==> config.mk <==
export PLATFORM = ihp-sg13g2
export DESIGN_NAME = ctrl_pipe_flat
export DESIGN_NICKNAME = d
export VERILOG_FILES = /design/src/rtl/ctrl_pipe_if.sv /design/src/rtl/ctrl_pipe.sv /design/src/flat_wrapper.sv
export SDC_FILE = /design/constraint.sdc
export NUM_CORES = 1
export LEC_CHECK = 0
export ABC_AREA = 1
export BUFFER_PORTS_ARGS = -buffer_cell sg13g2_buf_2
export CORE_MARGIN = 22
export CORE_UTILIZATION = 45
export DETAILED_ROUTE_END_ITERATION = 10
export HOLD_SLACK_MARGIN = 0.03
export PLACE_DENSITY = 0.76
export SYNTH_ARGS = -nofsm -noshare
export SYNTH_HDL_FRONTEND = slang
export SYNTH_SLANG_ARGS = --single-unit
==> constraint.sdc <==
create_clock -name clk -period 1 [get_ports clk]
set_input_delay 0.3 -clock clk [delete_from_list [all_inputs] [get_ports clk]]
set_output_delay 0.3 -clock clk [all_outputs]
set_load 0.03 [all_outputs]
==> src/rtl/ctrl_pipe_if.sv <==
// Handshake bundle between the ID-stage decoder / datapath and the ctrl_pipe control pipeline.
// The master drives decoder outputs and the EX zero flag; the slave (ctrl_pipe) returns stage controls.
interface ctrl_pipe_if #(
   parameter int unsigned RA_W = 5
);
   logic            id_regDst;
   logic            id_aluSrc;
   logic            id_memtoReg;
   logic            id_regWrite;
   logic            id_memRead;
   logic            id_memWrite;
   logic            id_branch;
   logic            id_BranchN;
   logic            id_signZero;
   logic            id_jmp;
   logic [2:0]      id_aluop;
   logic [RA_W-1:0] id_rs;
   logic [RA_W-1:0] id_rt;
   logic [RA_W-1:0] id_rd;
   logic            ex_zero;

   logic            ex_aluSrc;
   logic            ex_signZero;
   logic [2:0]      ex_aluop;
   logic [RA_W-1:0] ex_dst;
   logic            mem_memRead;
   logic            mem_memWrite;
   logic [RA_W-1:0] mem_dst;
   logic            wb_regWrite;
   logic            wb_memtoReg;
   logic [RA_W-1:0] wb_dst;
   logic            pc_write;
   logic            ifid_write;
   logic            ifid_flush;
   logic            br_taken;
   logic            jmp_take;

   modport master (
      output id_regDst, id_aluSrc, id_memtoReg, id_regWrite, id_memRead, id_memWrite,
             id_branch, id_BranchN, id_signZero, id_jmp, id_aluop, id_rs, id_rt, id_rd,
             ex_zero,
      input  ex_aluSrc, ex_signZero, ex_aluop, ex_dst, mem_memRead, mem_memWrite, mem_dst,
             wb_regWrite, wb_memtoReg, wb_dst, pc_write, ifid_write, ifid_flush, br_taken,
             jmp_take
   );

   modport slave (
      input  id_regDst, id_aluSrc, id_memtoReg, id_regWrite, id_memRead, id_memWrite,
             id_branch, id_BranchN, id_signZero, id_jmp, id_aluop, id_rs, id_rt, id_rd,
             ex_zero,
      output ex_aluSrc, ex_signZero, ex_aluop, ex_dst, mem_memRead, mem_memWrite, mem_dst,
             wb_regWrite, wb_memtoReg, wb_dst, pc_write, ifid_write, ifid_flush, br_taken,
             jmp_take
   );
endinterface

==> src/rtl/ctrl_pipe.sv <==
// Control pipeline ID/EX -> EX/MEM -> MEM/WB with load-use stall, EX branch resolution,
// ID jump acceptance and the resulting PC / IF-ID write-enable and flush controls.
module ctrl_pipe #(
   parameter int unsigned RA_W = 5
) (
   input logic        clk,
   input logic        rst,
   ctrl_pipe_if.slave bus
);

   typedef struct packed {
      logic            regdst;
      logic            alusrc;
      logic            memtoreg;
      logic            regwrite;
      logic            memread;
      logic            memwrite;
      logic            branch;
      logic            branchn;
      logic            signzero;
      logic [2:0]      aluop;
      logic [RA_W-1:0] rt;
      logic [RA_W-1:0] rd;
   } ex_t;

   typedef struct packed {
      logic            memtoreg;
      logic            regwrite;
      logic            memread;
      logic            memwrite;
      logic [RA_W-1:0] dst;
   } mem_t;

   typedef struct packed {
      logic            memtoreg;
      logic            regwrite;
      logic [RA_W-1:0] dst;
   } wb_t;

   ex_t             ex_q, ex_d, id_bundle;
   mem_t            mem_q, mem_d;
   wb_t             wb_q, wb_d;
   logic [RA_W-1:0] ex_dst;
   logic            stall, br_taken, jmp_take;

   always_comb begin
      id_bundle          = '0;
      id_bundle.regdst   = bus.id_regDst;
      id_bundle.alusrc   = bus.id_aluSrc;
      id_bundle.memtoreg = bus.id_memtoReg;
      id_bundle.regwrite = bus.id_regWrite;
      id_bundle.memread  = bus.id_memRead;
      id_bundle.memwrite = bus.id_memWrite;
      id_bundle.branch   = bus.id_branch;
      id_bundle.branchn  = bus.id_BranchN;
      id_bundle.signzero = bus.id_signZero;
      id_bundle.aluop    = bus.id_aluop;
      id_bundle.rt       = bus.id_rt;
      id_bundle.rd       = bus.id_rd;
   end

   assign ex_dst = ex_q.regdst ? ex_q.rd : ex_q.rt;

   // Register 0 is hard-wired, so a load targeting it never creates a hazard.
   assign stall = ex_q.memread & (ex_q.rt != '0) &
                  ((ex_q.rt == bus.id_rs) | (ex_q.rt == bus.id_rt));
   assign br_taken = (ex_q.branch & bus.ex_zero) | (ex_q.branchn & ~bus.ex_zero);
   assign jmp_take = bus.id_jmp & ~stall & ~br_taken;

   always_comb begin
      ex_d           = (br_taken | stall) ? '0 : id_bundle;
      mem_d          = '0;
      mem_d.memtoreg = ex_q.memtoreg;
      mem_d.regwrite = ex_q.regwrite;
      mem_d.memread  = ex_q.memread;
      mem_d.memwrite = ex_q.memwrite;
      mem_d.dst      = ex_dst;
      wb_d           = '0;
      wb_d.memtoreg  = mem_q.memtoreg;
      wb_d.regwrite  = mem_q.regwrite;
      wb_d.dst       = mem_q.dst;
   end

   always_ff @(posedge clk) begin
      if (rst) begin
         ex_q  <= '0;
         mem_q <= '0;
         wb_q  <= '0;
      end else begin
         ex_q  <= ex_d;
         mem_q <= mem_d;
         wb_q  <= wb_d;
      end
   end

   assign bus.ex_aluSrc    = ex_q.alusrc;
   assign bus.ex_signZero  = ex_q.signzero;
   assign bus.ex_aluop     = ex_q.aluop;
   assign bus.ex_dst       = ex_dst;
   assign bus.mem_memRead  = mem_q.memread;
   assign bus.mem_memWrite = mem_q.memwrite;
   assign bus.mem_dst      = mem_q.dst;
   assign bus.wb_regWrite  = wb_q.regwrite;
   assign bus.wb_memtoReg  = wb_q.memtoreg;
   assign bus.wb_dst       = wb_q.dst;

   // A taken branch overrides the stall: the load-use consumer is being squashed anyway.
   assign bus.pc_write   = ~(stall & ~br_taken);
   assign bus.ifid_write = ~(stall & ~br_taken);
   assign bus.ifid_flush = br_taken | jmp_take;
   assign bus.br_taken   = br_taken;
   assign bus.jmp_take   = jmp_take;

endmodule

==> src/flat_wrapper.sv <==
// flat-port wrapper written by rule: the top's interface ports become plain ports
module ctrl_pipe_flat 
#(
   parameter int unsigned RA_W = 5
)
  (clk, rst, bus_id_regDst, bus_id_aluSrc, bus_id_memtoReg, bus_id_regWrite, bus_id_memRead, bus_id_memWrite, bus_id_branch, bus_id_BranchN, bus_id_signZero, bus_id_jmp, bus_id_aluop, bus_id_rs, bus_id_rt, bus_id_rd, bus_ex_zero, bus_ex_aluSrc, bus_ex_signZero, bus_ex_aluop, bus_ex_dst, bus_mem_memRead, bus_mem_memWrite, bus_mem_dst, bus_wb_regWrite, bus_wb_memtoReg, bus_wb_dst, bus_pc_write, bus_ifid_write, bus_ifid_flush, bus_br_taken, bus_jmp_take);
  ctrl_pipe_if #(.RA_W(RA_W)) bus_i ();
  input logic clk;
  input logic rst;
  input wire logic [$bits(bus_i.id_regDst)-1:0] bus_id_regDst;
  input wire logic [$bits(bus_i.id_aluSrc)-1:0] bus_id_aluSrc;
  input wire logic [$bits(bus_i.id_memtoReg)-1:0] bus_id_memtoReg;
  input wire logic [$bits(bus_i.id_regWrite)-1:0] bus_id_regWrite;
  input wire logic [$bits(bus_i.id_memRead)-1:0] bus_id_memRead;
  input wire logic [$bits(bus_i.id_memWrite)-1:0] bus_id_memWrite;
  input wire logic [$bits(bus_i.id_branch)-1:0] bus_id_branch;
  input wire logic [$bits(bus_i.id_BranchN)-1:0] bus_id_BranchN;
  input wire logic [$bits(bus_i.id_signZero)-1:0] bus_id_signZero;
  input wire logic [$bits(bus_i.id_jmp)-1:0] bus_id_jmp;
  input wire logic [$bits(bus_i.id_aluop)-1:0] bus_id_aluop;
  input wire logic [$bits(bus_i.id_rs)-1:0] bus_id_rs;
  input wire logic [$bits(bus_i.id_rt)-1:0] bus_id_rt;
  input wire logic [$bits(bus_i.id_rd)-1:0] bus_id_rd;
  input wire logic [$bits(bus_i.ex_zero)-1:0] bus_ex_zero;
  output wire logic [$bits(bus_i.ex_aluSrc)-1:0] bus_ex_aluSrc;
  output wire logic [$bits(bus_i.ex_signZero)-1:0] bus_ex_signZero;
  output wire logic [$bits(bus_i.ex_aluop)-1:0] bus_ex_aluop;
  output wire logic [$bits(bus_i.ex_dst)-1:0] bus_ex_dst;
  output wire logic [$bits(bus_i.mem_memRead)-1:0] bus_mem_memRead;
  output wire logic [$bits(bus_i.mem_memWrite)-1:0] bus_mem_memWrite;
  output wire logic [$bits(bus_i.mem_dst)-1:0] bus_mem_dst;
  output wire logic [$bits(bus_i.wb_regWrite)-1:0] bus_wb_regWrite;
  output wire logic [$bits(bus_i.wb_memtoReg)-1:0] bus_wb_memtoReg;
  output wire logic [$bits(bus_i.wb_dst)-1:0] bus_wb_dst;
  output wire logic [$bits(bus_i.pc_write)-1:0] bus_pc_write;
  output wire logic [$bits(bus_i.ifid_write)-1:0] bus_ifid_write;
  output wire logic [$bits(bus_i.ifid_flush)-1:0] bus_ifid_flush;
  output wire logic [$bits(bus_i.br_taken)-1:0] bus_br_taken;
  output wire logic [$bits(bus_i.jmp_take)-1:0] bus_jmp_take;
  assign bus_i.id_regDst = bus_id_regDst;
  assign bus_i.id_aluSrc = bus_id_aluSrc;
  assign bus_i.id_memtoReg = bus_id_memtoReg;
  assign bus_i.id_regWrite = bus_id_regWrite;
  assign bus_i.id_memRead = bus_id_memRead;
  assign bus_i.id_memWrite = bus_id_memWrite;
  assign bus_i.id_branch = bus_id_branch;
  assign bus_i.id_BranchN = bus_id_BranchN;
  assign bus_i.id_signZero = bus_id_signZero;
  assign bus_i.id_jmp = bus_id_jmp;
  assign bus_i.id_aluop = bus_id_aluop;
  assign bus_i.id_rs = bus_id_rs;
  assign bus_i.id_rt = bus_id_rt;
  assign bus_i.id_rd = bus_id_rd;
  assign bus_i.ex_zero = bus_ex_zero;
  assign bus_ex_aluSrc = bus_i.ex_aluSrc;
  assign bus_ex_signZero = bus_i.ex_signZero;
  assign bus_ex_aluop = bus_i.ex_aluop;
  assign bus_ex_dst = bus_i.ex_dst;
  assign bus_mem_memRead = bus_i.mem_memRead;
  assign bus_mem_memWrite = bus_i.mem_memWrite;
  assign bus_mem_dst = bus_i.mem_dst;
  assign bus_wb_regWrite = bus_i.wb_regWrite;
  assign bus_wb_memtoReg = bus_i.wb_memtoReg;
  assign bus_wb_dst = bus_i.wb_dst;
  assign bus_pc_write = bus_i.pc_write;
  assign bus_ifid_write = bus_i.ifid_write;
  assign bus_ifid_flush = bus_i.ifid_flush;
  assign bus_br_taken = bus_i.br_taken;
  assign bus_jmp_take = bus_i.jmp_take;
  ctrl_pipe #(.RA_W(RA_W)) u_core (.clk(clk), .rst(rst), .bus(bus_i));
endmodule
# Yosys cells after proc, flatten, opt, wreduce, memory -nomap -nowiden
# Index checks and enable logic that the tools add are counted.
totals:
  ff_bits: 38
  inputBits: 31
  output_inout_bits: 29
  wordCells: 40
op_classes:
  eq_ne: 2
  mux: 1
  bitwise: 15
  n_reduce_logical: 2
op_table:
  columns: ["cell", "n"]
  rows:
  - ["$eq 5x5->1", 2]
  - ["$and 1x1->1", 7]
  - ["$mux 5", 1]
  - ["$reduce_bool 5->1", 1]
  - ["$not 1->1", 4]
  - ["$or 1x1->1", 4]
  - ["$reduce_or 2->1", 1]

# Logic depth before layout (Yosys ltp)
# Gate-level depths: netlist of the first run.
logic_depth:
  ltp_word: 7
  mapped_depth: 10
  mapped_depth_nobuf: 8

# Worst setup path after synthesis of the first run
# No wires, ideal clock.
synth_timing:
  kind: "input to output"
  startpoint: "input bus_id_rt[3]"
  endpoint: "output bus_pc_write"
  t_arrival_ns: 1.023
  required_ns: 0.700
  path_slack_ns: -0.323
  cell_stages: 7
  path_buffers: 1
  cell_sequence: "xnor2_1 -> nand2_1 -> nor2_2 -> nand2_2 -> nand2_2 -> nand3_1 -> buf_1"
synth_between:
  elab_chain_len: 5
synth_lines:
  columns: ["item", "line", "text"]
  rows:
  - ["start, declared", "flat_wrapper.sv:22", "input wire logic [$bits(bus_i.id_rt)-1:0] bus_id_rt;"]
  - ["$eq 5x5->1", "ctrl_pipe.sv:66", "((ex_q.rt == bus.id_rs) | (ex_q.rt == bus.id_rt));"]
  - ["$or 1x1->1", "ctrl_pipe.sv:66", null]
  - ["$and 1x1->1", "ctrl_pipe.sv:65", "assign stall = ex_q.memread & (ex_q.rt != '0) &"]
  - ["$and 1x1->1", null, null]
  - ["$not 1->1", null, null]
  - ["end, declared", "flat_wrapper.sv:35", "output wire logic [$bits(bus_i.pc_write)-1:0] bus_pc_write;"]
# No other way between the ends.

# Worst setup path in the final report of the first run
layout_timing:
  startpoint: "register u_core.ex_q[8] (netlist name)"
  endpoint: "output bus_jmp_take"
layout_between:
  elab_chain_len: 6
  elab_cells_between_ends: 9
  classes_between: "2 x eq/ne; 6 x bitwise; 1 x reduce/logical"
layout_lines:
  columns: ["item", "line", "text"]
  rows:
  - ["start, declared", "ctrl_pipe.sv:40", "ex_t ex_q, ex_d, id_bundle;"]
  - ["start signal, assigned", "ctrl_pipe.sv:86", "ex_q <= '0;"]
  - ["start signal, assigned", "ctrl_pipe.sv:90", "ex_q <= ex_d;"]
  - ["$eq 5x5->1 or $reduce_bool 5->1 (tied branches)", "ctrl_pipe.sv:66, ctrl_pipe.sv:65", null]
  - ["$or 1x1->1 or $and 1x1->1 (tied branches)", "ctrl_pipe.sv:66, ctrl_pipe.sv:65", null]
  - ["$and 1x1->1 (*)", "ctrl_pipe.sv:65", null]
  - ["$not 1->1 (*)", "ctrl_pipe.sv:68", "assign jmp_take = bus.id_jmp & ~stall & ~br_taken;"]
  - ["$and 1x1->1 (*) (2 in series)", "ctrl_pipe.sv:68", null]
  - ["end, declared", "flat_wrapper.sv:39", "output wire logic [$bits(bus_i.jmp_take)-1:0] bus_jmp_take;"]
# Every way passes the cells marked *; elsewhere a longest branch is shown, timed or not.

==> out/results.ini, run 1 <==
[run_status]
status=finished with violations
violations=setup timing

[timing]
fin_skew_ps=4.14
period_share_pct=139
setup_slack_ps=-387
worst_slew_pin_slew_ps=151
drv_fanout=0
rsz0062_at_grt=yes
max-slew-margin-rel_pct=94.0
fin_crit_ps=1390
setup_violations=32
fmax_ghz=0.721
slew_viol_final=0
hold_viol_final=0

[layout]
diodes=0
drive_gt1_share_pct=49.8
nets=298
utilization_pct=67.1
areaGrowthSynthToFinish_pct=45.5

[floorplanning]
fp-row-count=21
die_x_um=125
tapCellCount=0
fp.dieH_um=125
initial_core_util_pct=46.1
core-area_mm2=0.00640
io_pins=60
die_area_mm2=0.0156

[global_routing]
overflow=0
grt_usage_pct=4.85
antenna_found_initial=0
grt_start_max_net_pins=9
grt_pass1_wl_mm=7.75
grt_pass1_vias=1125

[synth]
syn_inst=141
yosysTopAreaCell=dfrbpq_1
syn_avg_cell_area_um2=20.9
synthFlopType=dfrbpq_1
ys_warn_count=1
synth.area.top_cells=dfrbpq_1 (63%), nor2b_2 (8.6%), nor2_1 (4.7%)
netlist_area_mm2=0.00295
yosysTopAreaCellShare_pct=63.1
ys_seq_area_share_pct=63.1
ys_seq_elements=38
yosysMostFrequentCell=dfrbpq_1
synth.distinct_cells=20
ys_top_cells_by_count=dfrbpq_1 (38), nor2b_2 (20), nor2_1 (19)

[routing]
route.detailed.drc=0
drt-initial-drc-count=36
vias_per_cell=4.10
finalWirelength_mm=5.34
vias=1094
antenna_left=0
routedWlPerCell_um=20.0
first_pass_iters=4

[critical_path]
start_kind=flip-flop
worstSetupPathType=flip-flop to primary output
cp_slowest_cell=dfrbpq_2
path_buf_inv=3
worstPathArrival_ps=1090
cp_data_required_time_ps=700
crit_path_frequent_cell=buf_8
end_kind=primary output
cp_cell_sequence=buf_2, buf_8, nor3_2, a21oi_2, nand2_2, and3_2, buf_8
crit_family=simple AND/OR/NAND/NOR gates
critPathMaxFanout=3
max_stage_delay_ps=200

[cts]
cts_made_buffers=9
cts_tree=built
cts_hold_buf=0
clock_sinks=38
cts_buffer_depth=2
clk_latency_ps=220
clk_pin_slew_worst_paths_ps=40
htreeDepth=3
cts_root_buffer=buf_4

[power_and_ir_drop]
p_total_mw=3.27
ir_drop_mv=5.52
pwr_density_cell_mw_per_mm2=762
p_leak_nw=162

[placed_design]
port_buffers=59
gp_congestion=0.540
pre_cts_slack_ps=-283
dp_hpwl_mm=4.20

[flow_run]
drv_cap=0

[worst_hold_path]
holdCritPathClass=primary input to flip-flop

final cells by class:
class / count / area, um^2
timing repair buffer: 92 / 1040
inverter: 5 / 39.9
sequential: 38 / 1870
clock inverter: 2 / 10.9
fill: 326 / 2110
tie: 38 / 276
multi-input combinational: 83 / 925
clock buffer: 9 / 131
metal layers:
| metal | track usage [%] | vias up | wire length, um |
|---|---|---|---|
| Metal5 | 0 | - | 0 |
| Metal4 | 0 | 0 | 30 |
| Metal3 | 6.78 | 6 | 2000 |
| Metal2 | 13.5 | 422 | 3310 |
| Metal1 | - | 666 | - |
kinds of logic (layout without fill, tap and decap cells):
group,count (synthesis),after routing,synth area share [%]
and+or+nand+nor,71,71,23.4
DFF,38,38,63.1
buffers and inverters,19,108,7.50
xor gates and xnor gates,10,10,4.92
AOI/OAI and AO/OA,2,2,0.800
other,1,38,0.246
sequential cells by signal, summed over array words and instances (netlist names), 2 cells and up:
register / cells
u_core.ex_q: 17
u_core.bus.mem_dst: 5
u_core.bus.wb_dst: 5
u_core.bus.ex_aluop: 3
u_core.mem_q: 2
worst reg2reg max path, stage delays in order (launching register included):
cell and delay, ps:
dfrbpq_2 200, buf_2 90, buf_8 80, nor3_2 110
a21oi_2 90, nand2_2 70, buf_1 70, nand3_1 90
buf_4 120, buf_8 90, nor2b_2 50
stage by stage:
stage	instances	hold slack, ps	cell area, um^2	TNS, ps
3_3_place_gp	245	247	3790	-5820
5_1_grt	267	202	4290	-7000
3_5_place_dp	245	251	3790	-6200
6_report	267	226	4290	-5250
4_1_cts	259	219	4070	-3340
2_1_floorplan	178	246	3230	-1020
cell usage in the layout, fill, tap and decap left out, drive strengths merged:
cell type  count
and3           1
tiehi         38
buf          101
dfrbpq        38
nand2          7
xor2           3
nor3           6
nor2b         32
nand3          2
nor2          21
inv            7
nand2b         2
xnor2          7
a21oi          2
report_power, final:
| group | internal [mW] | switching, mW | total [mW] |
|---|---|---|---|
| clock | 0.335 | 0.320 | 0.655 |
| combinational | 0.241 | 0.205 | 0.446 |
| sequential | 2.15 | 0.0231 | 2.17 |
path summary, 6_finish.rpt:
check	slack [ps]	endpoint	startpoint	cells after the start
worst max-delay path	-390	bus_jmp_take	u_core.ex_q[8]$_SDFF_PP0_	7
worst min-delay path	230	u_core.bus.ex_aluop[0]$_SDFF_PP0_	bus_id_aluop[0]	2
worst max register to register	-180	u_core.ex_q[0]$_SDFF_PP0_	u_core.ex_q[8]$_SDFF_PP0_	10
worst min register to register	260	u_core.bus.mem_memWrite$_SDFF_PP0_	u_core.ex_q[16]$_SDFF_PP0_	1
timing repair:
item,in CTS,in global routing
resized for setup,28,26
pin swaps,7,10
setup buffers,4,8
setup endpoints to repair,32,32
Note: power is estimated with default switching activity, not from simulation.
==> run 2, diff against run 1 <==
Settings changed: CORE_UTILIZATION 45 to 47, CTS_BUF_LIST set to sg13g2_buf_4, PLACE_DENSITY 0.76 to 0.79.
==> run 2 against run 1 <==
The flow still finishes with violations (setup timing). Non-clock buffer count is the same. Clock skew grew 2.1 ps. Core utilization grew 4.3 points. Maximum frequency grew 3.0%. Register-to-register slack gained 80 ps. Sequential share of layout area grew 0.47 points. Clock power grew 1%. Routed wire length grew 2.8%. Final cell count is the same. Critical endpoint is now bus_ifid_flush. Highest routed layer unchanged.
==> out/results.ini, run 2 (synthesis gave the netlist of run 1 again) <==
[run_status]
status=finished with violations
violations=setup timing

[floorplanning]
fp-row-count=20
initial_core_util_pct=49.6
die_area_mm2=0.0152
io_pins=60
tapCellCount=0
fp.dieH_um=123
die_x_um=123
core-area_mm2=0.00595

[critical_path]
cp_data_required_time_ps=700
reg2reg_from=u_core.ex_q[9]$_SDFF_PP0_
rr_worst_depth=11
end_kind=primary output
crit_start=u_core.ex_q[9]$_SDFF_PP0_
setup.worst_path.end=bus_ifid_flush
cp_cell_sequence=xnor2_1, nand2_1, nor2_2, nand2_2, nand2_2, nand2_2, a21oi_2, inv_4, buf_8
crit_family=simple AND/OR/NAND/NOR gates
critPathMaxFanout=3
ff2ff_setup_slack_ps=-100
start_kind=flip-flop
crit_path_frequent_cell=nand2_2
worstPathArrival_ps=1050
max_stage_delay_ps=210
path_buf_inv=2
r2r_end=u_core.ex_q[6]$_SDFF_PP0_
path_depth=9
cp_slowest_cell=dfrbpq_2
worstSetupPathType=flip-flop to primary output

[cts]
htreeDepth=3
clk_latency_ps=220
cts_tree=built
cts_buffer_depth=2
clk_pin_slew_worst_paths_ps=40
clock_sinks=38
cts_made_buffers=9
cts_root_buffer=buf_4

[layout]
design_area_mm2=0.00425
top_register=u_core.ex_q
largest_reg_flops=17
fill_cells=283
final_common_cell=buf_2
nets=298
ff_latch_area_mm2=0.00187
areaGrowthSynthToFinish_pct=44.0
drive_gt1_share_pct=50.9
diodes=0
multi_input_area_um2=933
layout_common_cells=buf_2 (60), tiehi (38), dfrbpq_1 (32)

[power_and_ir_drop]
p_leak_nw=137
ir_drop_mv=5.15
pwr_density_cell_mw_per_mm2=769

[routing]
finalWirelength_mm=5.49
top_layer=Metal4
routed-wl-metal3_mm=2.05
route.detailed.drc=0
antenna_left=0
drt-initial-drc-count=48
wl_metal4_um=55
first_pass_iters=4
vias_per_cell=4.22
drt-metal2-wl_mm=3.38
routedWlPerCell_um=20.5
vias=1127

[timing]
tns_ps=-3440
fin_skew_ps=6.29
fmax_ghz=0.743
fin_crit_ps=1350
setup_slack_ps=-346
period_share_pct=135
rsz0062_at_grt=yes
drv_fanout=0
worst_slew_pin_slew_ps=113
slew_viol_final=0
setup_violations=32
hold_viol_final=0
max-slew-margin-rel_pct=95.5

[placed_design]
port_buffers=59
gp_congestion=0.546
dpl_cell_area_mm2=0.00377
dp_hpwl_mm=4.18
pre_cts_slack_ps=-277

[flow_run]
drv_cap=0

[global_routing]
antenna_found_initial=0
grt_pass1_vias=1171
overflow=0
grt_usage_pct=5.02
grt_pass1_wl_mm=8.01
grt_start_max_net_pins=9

[worst_hold_path]
holdCritPathClass=primary input to flip-flop

## run 2: changes by cell type in the layout (fill, tap and decap cells not counted)
cell,delta
buf_1,-1
buf_4,-2
nor2_1,-1
nor2b_2,+1
nor2b_1,-1
buf_8,-3
nor2_2,+1
buf_2,+6
## run 2: stage by stage
step / total power [mW] / hold WS [ps] / std cells / util [%]
detailed placement: 2.54 / 248 / 242 / 63.4
finish: 3.27 / 226 / 267 / 71.4
floorplan: 2.43 / 246 / 178 / -
global route: 3.39 / 202 / 267 / 71.4
global placement: 2.53 / 248 / 242 / 63.4
CTS: 3.24 / 219 / 259 / 68.3
## run 2: area by class of cell
| cell class | count | area share (%) |
|---|---|---|
| Timing Repair Buffer | 92 | 23.2 |
| Tie cell | 38 | 6.49 |
| Sequential cell | 38 | 44.1 |
| Clock buffer | 9 | 3.08 |
| Inverter | 5 | 0.940 |
| Multi-Input combinational cell | 83 | 22.0 |
| Clock inverter | 2 | 0.256 |
## run 2: how the worst min path moves through the flow
stage	slack, ps	endpoint	startpoint	depth (start not counted)
3_3_place_gp	250	u_core.mem_q[7]$_SDFF_PP0_	u_core.ex_q[18]$_SDFF_PP0_	1
6_report	230	u_core.bus.ex_aluop[1]$_SDFF_PP0_	bus_id_aluop[1]	2
3_5_place_dp	250	u_core.bus.mem_memWrite$_SDFF_PP0_	u_core.ex_q[16]$_SDFF_PP0_	1
4_1_cts	220	u_core.bus.ex_aluop[1]$_SDFF_PP0_	bus_id_aluop[1]	2
5_1_grt	200	u_core.bus.ex_aluop[1]$_SDFF_PP0_	bus_id_aluop[1]	2
2_1_floorplan	250	u_core.bus.mem_memWrite$_SDFF_PP0_	u_core.ex_q[16]$_SDFF_PP0_	1
## run 2: layer usage
metal,track usage (%),vias to the layer above
Metal5,0,-
Metal3,7.05,8
Metal2,13.9,447
Metal1,-,672
Metal4,0,0
## run 2: power breakdown
group | switching (mW) | total (mW) | internal (mW)
Clock | 0.328 | 0.663 | 0.335
Combinational | 0.204 | 0.435 | 0.231
Sequential | 0.0234 | 2.17 | 2.15
Total | 0.555 | 3.27 | 2.71
## run 2: worst register-to-register path, stage delays in order (launching register included)
cell and delay (ps):
dfrbpq_2 210, xnor2_1 100, nand2_1 80, nor2_2 70, nand2_2 60, nand2_2 40
nand2_2 60, buf_1 80, nand3_1 50, buf_4 120, buf_8 90, nor2b_2 30
## run 2: what timing repair did
action	in CTS	in global routing
cloned	0	0
endpoints found under the setup margin	30	32
endpoints found under the hold margin	0	0
hold buffers	0	0
pin swaps	3	8
setup buffers	6	9
resized for setup	28	23
==> run 3, diff against run 2 <==
Settings changed: CORE_UTILIZATION 47 to 54, CTS_BUF_LIST sg13g2_buf_4 to unset, PLACE_DENSITY 0.79 to 0.86.
Clock period 1 ns to 1.6 ns, I/O delays scaled along.
==> run 3 against run 2 <==
The flow now finishes without violations. Critical path depth is 1 higher. Total power is 40% lower. First-iteration DRC count is 40% higher. Design area is 8.8% lower. Non-clock buffer count is 23 lower. Final cell count is 8.6% lower. Critical endpoint unchanged. Highest routed layer unchanged.
==> out/results.ini, run 3 (synthesis gave the netlist of run 1 again) <==
[cts]
cts_made_buffers=9
clock_sinks=38
clk_pin_slew_worst_paths_ps=40
htreeDepth=3
cts_tree=built
clk_latency_ps=220
cts_hold_buf=0
cts_root_buffer=buf_4
cts_buffer_depth=2

[routing]
vias_per_cell=4.32
antenna_left=0
routedWlPerCell_um=20.9
first_pass_iters=4
finalWirelength_mm=5.11
vias=1053
route.detailed.drc=0
drt-initial-drc-count=67

[layout]
areaGrowthSynthToFinish_pct=31.2
final_common_cell=buf_2
ff_latch_area_mm2=0.00187
top_register=u_core.ex_q
nets=275
largest_reg_flops=17
layout_common_cells=buf_2 (55), tiehi (38), dfrbpq_1 (36)
diodes=0
layout.cells.non_filler=244
utilization_pct=73.4
multi_input_area_um2=865
drive_gt1_share_pct=41.0
fill_cells=238

[timing]
worst_slew_pin_slew_ps=150
max-slew-margin-rel_pct=94.0
tns_ps=0
drv_fanout=0
setup_violations=0
rsz0062_at_grt=yes
period_share_pct=98.7
fmax_ghz=0.633
setup_slack_ps=20.3
hold_viol_final=0
slew_viol_final=0
fin_crit_ps=1580
fin_skew_ps=6.00

[critical_path]
max_stage_delay_ps=80
start_kind=primary input
worstSetupPathType=primary input to primary output
critPathMaxFanout=3
cp_cell_sequence=buf_2, xnor2_1, nand2_1, nor2_2, nand2_2, nand2_2, nand2_2, a21oi_2, inv_2, buf_8
cp_slowest_cell=xnor2_1
crit_path_frequent_cell=nand2_2
worstPathArrival_ps=1100
end_kind=primary output
cp_data_required_time_ps=1120

[global_routing]
grt_pass1_vias=1125
overflow=0
grt_usage_pct=5.24
grt_start_max_net_pins=9
antenna_found_initial=0
grt_pass1_wl_mm=7.55

[power_and_ir_drop]
ir_drop_mv=5.08
p_leak_nw=114
pwr_density_cell_mw_per_mm2=510

[floorplanning]
core-area_mm2=0.00527
fp.dieH_um=118
io_pins=60
initial_core_util_pct=55.9
die_x_um=118
die_area_mm2=0.0139
tapCellCount=0
fp-row-count=19

[flow_run]
drv_cap=0

[worst_hold_path]
holdCritPathClass=flip-flop to flip-flop

[placed_design]
place_inst=232
gp_congestion=0.536
pre_cts_slack_ps=-24.5
dp_hpwl_mm=4.20
port_buffers=59

[run_status]
status=completed

## run 3: cell types whose count changed in the layout (fill, tap and decap cells not counted), moves of 4 or more
cell,before,now
nor2_1,5,19
nor2_2,16,2
buf_1,20,9
buf_8,10,3
buf_2,60,55
dfrbpq_1,32,36
dfrbpq_2,6,2
## run 3: through the flow
| stage | hold slack, ps | instance area (um^2) | total power [mW] |
|---|---|---|---|
| detailed placement | 256 | 3630 | 1.57 |
| global placement | 247 | 3630 | 1.56 |
| CTS | 267 | 3850 | 1.99 |
| floorplan | 246 | 3220 | 1.51 |
| finish | 265 | 3870 | 1.98 |
| global route | 271 | 3870 | 2.04 |
## run 3: worst max-delay path, delay by kind of cell
family | cells | cell delay [ps]
compound gates | 1 | 70
xor+xnor | 1 | 80
buf+inv | 3 | 180
simple gates | 5 | 290
## run 3: worst paths after layout
path / start / to / slack (ps) / depth (start not counted)
worst max-delay path: bus_id_rt[0] / bus_ifid_flush / 20 / 10
worst min-delay path: u_core.ex_q[16]$_SDFF_PP0_ / u_core.bus.mem_memWrite$_SDFF_PP0_ / 260 / 1
worst max register to register: u_core.ex_q[8]$_SDFF_PP0_ / u_core.bus.ex_signZero$_SDFF_PP0_ / 350 / 11
worst min register to register: u_core.ex_q[16]$_SDFF_PP0_ / u_core.bus.mem_memWrite$_SDFF_PP0_ / 260 / 1
## run 3: final cells by class
type	instances	share of cell area [%]
Multi-Input combinational cell	83	22.4
Sequential cell	38	48.2
Inverter	5	0.750
Timing Repair Buffer	69	17.9
Clock buffer	9	3.37
Tie cell	38	7.12
Clock inverter	2	0.281
## run 3: repair_timing
item,4_1_cts,5_1_grt
endpoints found under the setup margin,2,4
pin swaps,3,5
setup buffers,1,0
resized for setup,8,3
hold endpoints to repair,0,0
## run 3: layer usage
| layer | routed length, um | vias to the layer above | track usage [%] |
|---|---|---|---|
| Metal2 | 3080 | 417 | 14.3 |
| Metal5 | 0 | - | 0 |
| Metal3 | 1990 | 12 | 7.54 |
| Metal4 | 34 | 0 | 0 |
| Metal1 | - | 624 | - |
## run 3: power breakdown
group / switching (mW) / internal [mW]
clock: 0.198 / 0.209
sequential: 0.0141 / 1.34
combinational: 0.112 / 0.102
total: 0.325 / 1.65
